<file path="config.mk">
export PLATFORM = asap7
export DESIGN_NAME = out_port_uart_tx
export DESIGN_NICKNAME = d
export VERILOG_FILES = /design/src/rtl/io_pkg.sv /design/src/rtl/sync_fifo.sv /design/src/rtl/out_port_uart_tx.sv
export SDC_FILE = /design/constraint.sdc
export NUM_CORES = 1
export LEC_CHECK = 0
export BUFFER_PORTS_ARGS = -buffer_cell BUFx2_ASAP7_75t_R
export CORE_MARGIN = 1
export CORE_UTILIZATION = 56
export CORNER = WC
export DETAILED_ROUTE_END_ITERATION = 7
export PLACE_DENSITY = 0.78
export RECOVER_POWER = 25
export SYNTH_ARGS = -nofsm -noshare
export SYNTH_HDL_FRONTEND = slang
export SYNTH_HIERARCHICAL = 1
export SYNTH_MINIMUM_KEEP_SIZE = 0
export SYNTH_SLANG_ARGS = --single-unit
</file>
<file path="constraint.sdc">
# times in ps, capacitances in fF
create_clock -name clk_i -period 570 [get_ports clk_i]
set_input_delay 57 -clock clk_i [delete_from_list [all_inputs] [get_ports clk_i]]
set_output_delay 57 -clock clk_i [all_outputs]
set_load 10 [all_outputs]
</file>
<file path="src/rtl/io_pkg.sv">
// rtl/io_pkg.sv - shared types and constants for the output-port UART transmitter
package io_pkg;

  typedef enum logic [1:0] {
    IDLE,
    START,
    DATA,
    STOP
  } tx_state_t;

  localparam int FRAME_BITS     = 10;
  localparam int BYTES_PER_WORD = 2;

endpackage

</file>
<file path="src/rtl/sync_fifo.sv">
// rtl/sync_fifo.sv - single-clock FIFO with registered storage and explicit occupancy counter
module sync_fifo #(
  parameter int WIDTH = 16,
  parameter int DEPTH = 4
) (
  input  logic                     clk_i,
  input  logic                     rst_ni,
  input  logic                     push_i,
  input  logic                     pop_i,
  input  logic [WIDTH-1:0]         wdata_i,
  output logic [WIDTH-1:0]         rdata_o,
  output logic                     full_o,
  output logic                     empty_o,
  output logic [$clog2(DEPTH):0]   count_o
);

  localparam int AW = $clog2(DEPTH);

  logic [WIDTH-1:0] mem_q [DEPTH];
  logic [AW-1:0]    wr_ptr_q, wr_ptr_d;
  logic [AW-1:0]    rd_ptr_q, rd_ptr_d;
  logic [AW:0]      count_q, count_d;
  logic             do_push, do_pop;

  assign full_o  = (count_q == (AW+1)'(DEPTH));
  assign empty_o = (count_q == '0);
  assign count_o = count_q;
  assign rdata_o = mem_q[rd_ptr_q];

  // A push into a full FIFO is legal only when the head leaves on the same edge.
  assign do_push = push_i && (!full_o || pop_i);
  assign do_pop  = pop_i && !empty_o;

  always_comb begin
    wr_ptr_d = wr_ptr_q;
    rd_ptr_d = rd_ptr_q;
    count_d  = count_q;
    if (do_push) wr_ptr_d = wr_ptr_q + AW'(1);
    if (do_pop)  rd_ptr_d = rd_ptr_q + AW'(1);
    case ({do_push, do_pop})
      2'b10:   count_d = count_q + (AW+1)'(1);
      2'b01:   count_d = count_q - (AW+1)'(1);
      default: count_d = count_q;
    endcase
  end

  always_ff @(posedge clk_i or negedge rst_ni) begin
    if (!rst_ni) begin
      wr_ptr_q <= '0;
      rd_ptr_q <= '0;
      count_q  <= '0;
    end else begin
      wr_ptr_q <= wr_ptr_d;
      rd_ptr_q <= rd_ptr_d;
      count_q  <= count_d;
    end
  end

  always_ff @(posedge clk_i) begin
    if (do_push) mem_q[wr_ptr_q] <= wdata_i;
  end

endmodule

</file>
<file path="src/rtl/out_port_uart_tx.sv">
// rtl/out_port_uart_tx.sv - queues CPU output-port words and sends each as two 8N1 frames, low byte first
module out_port_uart_tx
  import io_pkg::*;
#(
  parameter int CLKS_PER_BIT = 16,
  parameter int FIFO_DEPTH   = 4,
  parameter int DATA_W       = 16
) (
  input  logic                          clk_i,
  input  logic                          rst_ni,
  input  logic [DATA_W-1:0]             out_port_i,
  input  logic                          out_we_i,
  input  logic                          ovf_clr_i,
  output logic                          tx_o,
  output logic                          busy_o,
  output logic [$clog2(FIFO_DEPTH):0]   fifo_count_o,
  output logic                          overflow_o
);

  localparam int BYTE_W = DATA_W / BYTES_PER_WORD;

  tx_state_t         state_q, state_d;
  logic [BYTE_W-1:0] shift_q, shift_d;
  logic [BYTE_W-1:0] hi_byte_q, hi_byte_d;
  logic              byte_sel_q, byte_sel_d;
  logic [2:0]        bit_idx_q, bit_idx_d;
  logic [15:0]       baud_cnt_q, baud_cnt_d;
  logic              tx_q, tx_d;
  logic              overflow_q, overflow_d;

  logic [DATA_W-1:0] fifo_word;
  logic              fifo_full, fifo_empty, fifo_pop, bit_done, drop;

  sync_fifo #(
    .WIDTH (DATA_W),
    .DEPTH (FIFO_DEPTH)
  ) u_fifo (
    .clk_i   (clk_i),
    .rst_ni  (rst_ni),
    .push_i  (out_we_i),
    .pop_i   (fifo_pop),
    .wdata_i (out_port_i),
    .rdata_o (fifo_word),
    .full_o  (fifo_full),
    .empty_o (fifo_empty),
    .count_o (fifo_count_o)
  );

  assign fifo_pop = (state_q == IDLE) && !fifo_empty;
  assign drop     = out_we_i && fifo_full && !fifo_pop;
  assign bit_done = (baud_cnt_q == 16'(CLKS_PER_BIT - 1));

  assign tx_o       = tx_q;
  assign busy_o     = (state_q != IDLE) || !fifo_empty;
  assign overflow_o = overflow_q;

  always_comb begin
    state_d    = state_q;
    shift_d    = shift_q;
    hi_byte_d  = hi_byte_q;
    byte_sel_d = byte_sel_q;
    bit_idx_d  = bit_idx_q;
    baud_cnt_d = bit_done ? 16'd0 : baud_cnt_q + 16'd1;
    case (state_q)
      IDLE: begin
        baud_cnt_d = 16'd0;
        if (!fifo_empty) begin
          shift_d    = fifo_word[BYTE_W-1:0];
          hi_byte_d  = fifo_word[DATA_W-1:BYTE_W];
          byte_sel_d = 1'b0;
          state_d    = START;
        end
      end
      START: begin
        if (bit_done) begin
          bit_idx_d = 3'd0;
          state_d   = DATA;
        end
      end
      DATA: begin
        if (bit_done) begin
          shift_d   = {1'b0, shift_q[BYTE_W-1:1]};
          bit_idx_d = bit_idx_q + 3'd1;
          if (bit_idx_q == 3'd7) state_d = STOP;
        end
      end
      STOP: begin
        // The high byte follows its low byte with no idle gap.
        if (bit_done) begin
          if (!byte_sel_q) begin
            shift_d    = hi_byte_q;
            byte_sel_d = 1'b1;
            state_d    = START;
          end else begin
            state_d = IDLE;
          end
        end
      end
      default: state_d = IDLE;
    endcase

    // tx is registered from the next state so the line lines up with the state it describes.
    case (state_d)
      START:   tx_d = 1'b0;
      DATA:    tx_d = shift_d[0];
      default: tx_d = 1'b1;
    endcase

    overflow_d = drop ? 1'b1 : (ovf_clr_i ? 1'b0 : overflow_q);
  end

  always_ff @(posedge clk_i or negedge rst_ni) begin
    if (!rst_ni) begin
      state_q    <= IDLE;
      shift_q    <= '0;
      hi_byte_q  <= '0;
      byte_sel_q <= 1'b0;
      bit_idx_q  <= 3'd0;
      baud_cnt_q <= 16'd0;
      tx_q       <= 1'b1;
      overflow_q <= 1'b0;
    end else begin
      state_q    <= state_d;
      shift_q    <= shift_d;
      hi_byte_q  <= hi_byte_d;
      byte_sel_q <= byte_sel_d;
      bit_idx_q  <= bit_idx_d;
      baud_cnt_q <= baud_cnt_d;
      tx_q       <= tx_d;
      overflow_q <= overflow_d;
    end
  end

endmodule
</file>
# Word level (Yosys, flattened, before mapping)
# Memory sizes are Yosys's and may differ from the RTL's.
# Cells that the tools add are included.
# Widths: inputs -> output; s select.
[word_totals]
regBits = 47
latchBits = 0
ramBits = 64
rom_bits = 0
output_inout_bits = 6
mem_count = 1
[classes]
add_sub_neg = 6
mul = 0
n_div = 0
order_cmp = 0
n_eq_ne = 15
shifts = 0
muxes = 26
bitwise_logic = 1
n_reduce_logical = 22
[mem_list]
columns = ["memory", "depth", "width", "rd", "rd_clocked_by_memory_dff", "write_ports", "line", "rtl"]
rows = [
  ["u_fifo.mem_q", 4, 16, 1, 0, 1, "sync_fifo.sv:19", "logic [WIDTH-1:0] mem_q [DEPTH];"],
]
[op_table]
columns = ["operator", "n"]
rows = [
  ["$mux 16", 2],
  ["$mux 8", 4],
  ["$pmux 8 s3", 1],
  ["$add 16x1->16 const B", 1],
  ["$eq 16x4->1 const B", 1],
  ["$pmux 3 s2", 2],
  ["$mux 2", 5],
  ["$ne 2x2->1 const B", 5],
  ["$reduce_bool 2->1", 5],
  ["$eq 2x2->1 const B", 4],
  ["$pmux 2 s4", 1],
  ["$mux 1", 7],
  ["$add 3x1->3 const B", 2],
  ["$eq 2x1->1 const B", 3],
  ["$eq 3x3->1 const B", 2],
  ["$mux 3", 2],
  ["$reduce_and 3->1", 2],
  ["$logic_and 1x1->1", 5],
  ["$reduce_and 5->1", 1],
  ["$add 2x1->2 const B", 2],
  ["$pmux 1 s2", 2],
  ["$logic_not 1->1", 3],
  ["$logic_not 3->1", 1],
  ["$reduce_bool 3->1", 1],
  ["other kinds (5)", 6],
]

# Logic depth before layout (Yosys ltp)
# Gate-level depths: netlist of run 1.
[depth]
word_depth = 7
depth_mapped = 12
ltp_nobuf = 6

# Modules after synthesis
# The synthesis of run 1 kept the hierarchy.
[modules_own_cells]
columns = ["module", "instances", "cells_each", "area_per_inst_um2"]
rows = [
  ["sync_fifo", 1, 387, 51.074],
  ["out_port_uart_tx", 1, 200, 30.603],
]

# Worst setup path after synthesis of run 1
# Ideal clock, no wire load.
[synth_path]
kind = "reg-to-reg"
from = "register u_fifo.count_q[1], in the netlist u_fifo/count_o[1]"
to = "memory u_fifo.mem_q[3][10]"
setup_time_ps = 28.2
t_arrival_ps = 581.1
required_time_ps = 541.8
slack_ps = -39.3
stages_incl_launch_ff = 12
n_path_buf = 5
period_less_slack_ps = 609.3
path_cell_list = "DFFASRHQNx1 > AND3x1 > BUFx2 > NOR2x1 > BUFx3 > BUFx2 > INVx1 > AND4x1 > BUFx6f > BUFx3 > OR3x1 > OA21x2"
[synth_between]
elab_chain_len = 7
[synth_rtl]
columns = ["item", "line", "rtl"]
rows = [
  ["start, declared", "sync_fifo.sv:22", "logic [AW:0] count_q, count_d;"],
  ["start signal, assigned", "sync_fifo.sv:55", "count_q <= count_d;"],
  ["$logic_not 3->1", "sync_fifo.sv:26", "assign empty_o = (count_q == '0);"],
  ["named net fifo_empty", "out_port_uart_tx.sv:32", "logic fifo_full, fifo_empty, fifo_pop, bit_done, drop;"],
  ["$logic_not 1->1", "out_port_uart_tx.sv:49", "assign fifo_pop = (state_q == IDLE) && !fifo_empty;"],
  ["$logic_and 1x1->1", "out_port_uart_tx.sv:49", ""],
  ["named net fifo_pop", "out_port_uart_tx.sv:32", ""],
  ["$logic_or 1x1->1", "sync_fifo.sv:31", "assign do_push = push_i && (!full_o || pop_i);"],
  ["$logic_and 1x1->1", "sync_fifo.sv:31", ""],
  ["$mux 1", "sync_fifo.sv:60", "if (do_push) mem_q[wr_ptr_q] <= wdata_i;"],
  ["$mux 1 (implied by the code)", "sync_fifo.sv:60", ""],
  ["end, declared", "sync_fifo.sv:19", ""],
]
# The timed path passes the listed nets, and every way through them passes these cells.

# Worst setup path after layout of run 1
[layout_path]
from = "register baud_cnt_q[1]"
to = "register baud_cnt_q[15]"
[layout_between]
elab_chain_len = 3
[layout_rtl]
columns = ["item", "line", "rtl"]
rows = [
  ["start, declared", "out_port_uart_tx.sv:27", "logic [15:0] baud_cnt_q, baud_cnt_d;"],
  ["start signal, assigned", "out_port_uart_tx.sv:128", "baud_cnt_q <= baud_cnt_d;"],
  ["$add 16x1->16 / $eq 16x4->1 (equally long branches)", "out_port_uart_tx.sv:63, out_port_uart_tx.sv:51", ""],
  ["$mux 16 (*)", "out_port_uart_tx.sv:63", "baud_cnt_d = bit_done ? 16'd0 : baud_cnt_q + 16'd1;"],
  ["$mux 16 (*)", "out_port_uart_tx.sv:64", "case (state_q)"],
  ["named net baud_cnt_d[15]", "out_port_uart_tx.sv:27", ""],
]
# The timed path passes the listed nets; every way through them passes the cells marked *.
# A chain may end at the register's enable or synchronous reset.

==> results of run 1 <==
## registers in the layout, summed over array words and instances (netlist names)
signal           count
baud_cnt_q          16
bit_idx_q            3
byte_sel_q           1
hi_byte_q            8
overflow_o           1
shift_q              8
state_q              2
tx_o                 1
u_fifo/count_o       3
u_fifo/mem_q        64
u_fifo/rd_ptr_q      2
u_fifo/wr_ptr_q      2
## stage by stage
step                      utilization, %  instances  total power [mW]
after detailed placement            59.5        725             0.804
final                               62.3        765             0.912
after floorplan                        -        632             0.770
after global routing                62.3        765             0.943
after CTS                           62.2        763             0.912
after global placement              59.5        725             0.795
## cell families after synthesis
group / synth area share [%]
simple gates: 18.6
xor+xnor: 1.37
buf+inv: 8.64
compound gates: 26.6
other cells: 0.107
flops: 44.7
## path summary, 6_finish.rpt
check	endpoint	cells after the start	slack [ps]	from
max in group asynchronous	u_fifo/wr_ptr_q[0]$_DFFE_PN0P_	6	414	rst_ni
min reg2reg	overflow_o$_DFFE_PN0P_	1	82	overflow_o$_DFFE_PN0P_
min in group asynchronous	tx_o$_DFF_PN1_	5	26	rst_ni
min	overflow_o$_DFFE_PN0P_	3	12	out_we_i
max	baud_cnt_q[15]$_DFF_PN0_	5	78	baud_cnt_q[1]$_DFF_PN0_
max reg2reg	baud_cnt_q[15]$_DFF_PN0_	5	78	baud_cnt_q[1]$_DFF_PN0_
## cells in the final DEF (no fill, tap or decap), types with 3 or more instances in the layout
cell type and n:
INVx3 3, AND4x1 8, AND2x2 8, BUFx3 4, XNOR2x2 4, OA211x2 16
AO221x1 7, OAI22x1 7, NOR2x1 27, AND3x1 36, DFFASRHQNx1 47, BUFx4 9
AO21x1 66, BUFx2 65, INVx1 54, OR4x1 4, OR3x1 29, AND2x4 4
TIEHIx1 47, NAND2x1 34, AO21x2 33, OAI21x1 7, XOR2x2 3, OA21x2 26
AOI21x1 37, DFFHQNx1 64
## worst max-delay path, stage by stage, from the launching register on
cell	delay [ps]
DFFASRHQNx1	130
OR5x2	101
OR4x2	92
OR3x1	59
XOR2x2	55
AND2x4	26
## per-layer routing
metal,GRT usage (%),routed length (um)
M3,20.1,773
M4,1.68,149
M7,0,0
M2,22.4,557
M5,2.47,26
M6,0,0
## where the power goes
part	total [mW]	internal, mW	switching, mW	leakage, nW
combinational	0.440	0.214	0.225	577
sequential	0.361	0.307	0.0536	298
clock	0.112	0.0531	0.0587	39.3
## cell type report
| class | instances | share of cell area [%] |
|---|---|---|
| sequential | 111 | 40.9 |
| clock inverter | 2 | 0.213 |
| multi-input combinational | 376 | 42.8 |
| timing repair buffer | 68 | 5.63 |
| tie | 47 | 2.31 |
| tap | 88 | 2.88 |
| inverter | 59 | 3.04 |
| clock buffer | 14 | 2.19 |
==> flow_summary.json, run 1 <==
{
  "status": "completed",
  "grt_util_all_layers_pct": 9.62,
  "multi_input_area_um2": 38.1,
  "nNetsFinal": 692,
  "cts.sinks": 111,
  "hold_violations": 0,
  "clk_pin_slew_ps": 46,
  "ant_nets": 0,
  "fin_crit_ps": 492,
  "core_area_um2": 143,
  "whs_ps": 11.8,
  "root_buffer": "BUFx4",
  "grt_pass1_vias": 5177,
  "synth_common_cells": "AO21x1 (66), DFFHQNx1 (64), INVx1 (55)",
  "cts.hold.buffers_added": 22,
  "synthesis.area_um2": 81.7,
  "fill_cells": 714,
  "wl_mm": 1.51,
  "rsz0062_at_grt": "no",
  "max_freq_mhz": 2030,
  "grt_overflow": 0,
  "fin_setup_tns_ps": 0,
  "hp-class": "in2reg",
  "cp-end-kind": "register",
  "fin_ws_ps": 77.7,
  "start_kind": "register",
  "io_pins": 26,
  "cap_violations": 0,
  "drtIter0Drc": 169,
  "worst-endpoint-required_ps": 641,
  "die_h_um": 14.1,
  "synth.most_common_cell": "AO21x1",
  "drc": 0,
  "die_area_um2": 198,
  "diodes": 0,
  "ys.flop_type": "DFFHQNx1",
  "cts_buffer_depth": 2,
  "cts_buffers": 9,
  "maxSlewViolCount": 0,
  "area_growth_pct": 9.07,
  "dr_total_vias": 5610,
  "clkLatencyLatePin_ps": 101,
  "crit_type": "reg2reg",
  "stdcell_area_um2": 89.1,
  "cts_tree": "built",
  "seqCellArea_um2": 36.5,
  "rows": 44,
  "leakage_nw": 914,
  "worst_pin_slew_ps": 216,
  "cts_setup_buffers": 0,
  "grt_pass1_wl_mm": 2.46,
  "preCtsSetupSlack_ps": 83.7,
  "wire_per_inst_um": 1.97,
  "cp_max_fo": 7,
  "max-slew-margin-rel_pct": 32.5,
  "synth_top_area_share_pct": 22.8,
  "die_x_um": 14.1,
  "yosys.cell_types.count": 44,
  "yosys.area.top_type": "DFFHQNx1",
  "p_per_area_mw_per_mm2": 10200,
  "cts_resized": 0,
  "skew_ps": 9.43,
  "yosysWarningCount": 33,
  "cp_data_arrival_time_ps": 564,
  "syn_inst": 587,
  "post-dp-hpwl_mm": 1.02,
  "fin_crit_sh_pct": 86.4,
  "ys_ff_latch": 111,
  "ir_drop_v": 0.00286,
  "synthArstFlopShare_pct": 42.3,
  "grt_max_degree": 39,
  "io_buffers": 25,
  "syn_area_per_cell_um2": 0.139,
  "ys_top_cells_by_area": "DFFHQNx1 (23%), DFFASRHQNx1 (22%), AO21x1 (7.1%), AOI21x1 (5.3%), AO21x2 (4.1%)",
  "dr.pass1.iters": 4,
  "final_layout_size_suffix_gt1_share_pct": 28.5,
  "place.gp.congestion": 0.575,
  "via_per_inst": 7.33,
  "setup_viol": 0,
  "start_util_pct": 57.1,
  "placed_area_um2": 85.2,
  "synth_seq_area_share_pct": 44.7,
  "htree_levels": 3
}
(Power assumes the default switching activity.)
==> run 2, diff against run 1 <==
RECOVER_POWER = 100   (was 25)
==> run 2 against run 1 <==
  * Cell area down 0.39%
  * Power shrank 0.49%
  * Largest power group unchanged
  * Clock power hardly changed
  * Combinational power fell by 1%
  * Highest routed layer unchanged
  * Flip-flop and latch count unchanged
  * Critical endpoint is now u_fifo/mem_q[3][0]$_DFFE_PP_
  * Count of clock-buffer cells in the layout is the same
==> flow_summary.json, run 2 (synthesis results as in run 1) <==
{
  "cts.sinks": 111,
  "cp_max_fo": 16,
  "max_freq_mhz": 1970,
  "htree_levels": 3,
  "drtIter0Drc": 175,
  "status": "completed",
  "fin_crit_ps": 507,
  "start_util_pct": 57.1,
  "maxSlewViolCount": 0,
  "wl_m4_um": 149,
  "ir_drop_v": 0.00286,
  "grt_pass1_vias": 5177,
  "final_layout_size_suffix_gt1_share_pct": 27.6,
  "wl_mm": 1.50,
  "placed_area_um2": 85.2,
  "clkLatencyLatePin_ps": 100,
  "start_kind": "register",
  "cts_resized": 0,
  "root_buffer": "BUFx4",
  "combPwrFrac_pct": 47.9,
  "ant_nets": 0,
  "die_x_um": 14.1,
  "grt_overflow": 0,
  "final_cell_mix": "AO21x1 (66), BUFx2 (65), DFFHQNx1 (64), INVx1 (58)",
  "clk_pin_slew_ps": 46,
  "p_int_mw": 0.573,
  "r2r_slack_ps": 63,
  "hold_path.startpoint": "out_we_i",
  "grt_util_all_layers_pct": 9.62,
  "hp-class": "in2reg",
  "die_area_um2": 198,
  "final_common_cell": "AO21x1",
  "leakage_nw": 903,
  "cts_buffer_depth": 2,
  "cp-end-kind": "register",
  "drc": 0,
  "fill_cells": 721,
  "clkPwrFrac_pct": 12.3,
  "fin_setup_tns_ps": 0,
  "stdcell_area_um2": 88.7,
  "io_pins": 26,
  "drt-m2-wl_um": 553,
  "via_per_inst": 7.28,
  "r2r_start": "state_q[0]$_DFF_PN0_",
  "cts_tree": "built",
  "fin_crit_sh_pct": 88.9,
  "diodes": 0,
  "cts_buffers": 9,
  "hold_end": "overflow_o$_DFFE_PN0P_",
  "worst_pin_slew_ps": 216,
  "skew_ps": 8.80,
  "p_per_area_mw_per_mm2": 10200,
  "rows": 44,
  "switching_share_pct": 36.8,
  "dr.pass1.iters": 4,
  "dr_total_vias": 5566,
  "grt_pass1_wl_mm": 2.46,
  "rr_endpoint": "u_fifo/mem_q[3][0]$_DFFE_PP_",
  "fin_ws_ps": 63.3,
  "core_area_um2": 143,
  "pwr-share-seq_pct": 39.7,
  "crit_type": "reg2reg",
  "power_switching_mw": 0.334,
  "place.gp.congestion": 0.575,
  "io_buffers": 25,
  "post-dp-hpwl_mm": 1.02,
  "setup_viol": 0,
  "die_h_um": 14.1,
  "dr_wl_m3_um": 770,
  "top_regs": "u_fifo/mem_q x64, baud_cnt_q x16",
  "nNetsFinal": 692,
  "wire_per_inst_um": 1.96,
  "preCtsSetupSlack_ps": 83.7,
  "cap_violations": 0,
  "largest_reg_flops": 64,
  "cp_data_arrival_time_ps": 601,
  "area_growth_pct": 8.64,
  "worstHoldPathCells": 3,
  "hold_violations": 0,
  "grt_max_degree": 39,
  "ff2ff_path_depth": 6,
  "rsz0062_at_grt": "no",
  "whs_ps": 11.6,
  "regMostFlops": "u_fifo/mem_q",
  "max-slew-margin-rel_pct": 32.5,
  "worst-endpoint-required_ps": 664
}
-- run 2: how the worst max path moves through the flow --
stage	from	to	slack (ps)	cells after the start
after floorplan	u_fifo/count_o[1]$_DFFE_PN0P_	u_fifo/mem_q[2][2]$_DFFE_PP_	6	11
after global placement	baud_cnt_q[0]$_DFF_PN0_	baud_cnt_q[15]$_DFF_PN0_	93	5
after detailed placement	baud_cnt_q[0]$_DFF_PN0_	baud_cnt_q[15]$_DFF_PN0_	84	5
after CTS	baud_cnt_q[1]$_DFF_PN0_	baud_cnt_q[15]$_DFF_PN0_	79	5
after global routing	state_q[0]$_DFF_PN0_	u_fifo/mem_q[3][15]$_DFFE_PP_	46	6
final	state_q[0]$_DFF_PN0_	u_fifo/mem_q[3][0]$_DFFE_PP_	63	6
-- run 2: layer usage --
layer  GRT usage [%]  share of wire (%)  vias to the layer above
M2              22.4                 37                     3066
M6                 0                  0                        0
M3              20.1                 51                      334
M4              1.68                9.9                       26
M5              2.47                1.7                        0
M1                 -                  -                     2140
M7                 0                  0                        -
-- run 2: repair_timing --
action,CTS,global route
hold endpoints to repair,54,2
setup buffers,0,0
hold buffers,22,2
-- run 2: power groups by stage --
| stage | Clock [mW] | Combinational, mW | Sequential, mW |
|---|---|---|---|
| finish | 0.112 | 0.435 | 0.361 |
| global route | 0.117 | 0.457 | 0.366 |
| CTS | 0.112 | 0.438 | 0.361 |
| detailed placement | 0 | 0.435 | 0.368 |
| global placement | 0 | 0.428 | 0.367 |
| floorplan | 0 | 0.404 | 0.366 |
-- run 2: area by class of cell --
type / instances / area (um2) / share of cell area (%)
tie cells: 47 / 2.06 / 2.32
clock inverters: 2 / 0.190 / 0.214
repair buffers: 68 / 5.02 / 5.65
flip-flops and latches: 111 / 36.5 / 41.1
multi-input cells: 376 / 37.9 / 42.7
clock buffers: 14 / 1.95 / 2.20
well taps: 88 / 2.57 / 2.89
inverters: 59 / 2.60 / 2.92
-- run 2: per-stage QoR --
stage	std cells	utilization, %	power, mW
after floorplan	632	-	0.770
after global placement	725	59.5	0.795
after CTS	763	62.2	0.912
after detailed placement	725	59.5	0.804
after global routing	765	62.0	0.939
final	765	62.0	0.908
-- run 2: critical path, cell delays in order, from the launching register on --
cell and delay (ps):
DFFASRHQNx1 105, NAND2x1 37, NOR2x1 46, INVx1 54, AND4x1 90, NOR2x1 102
OA21x2 66
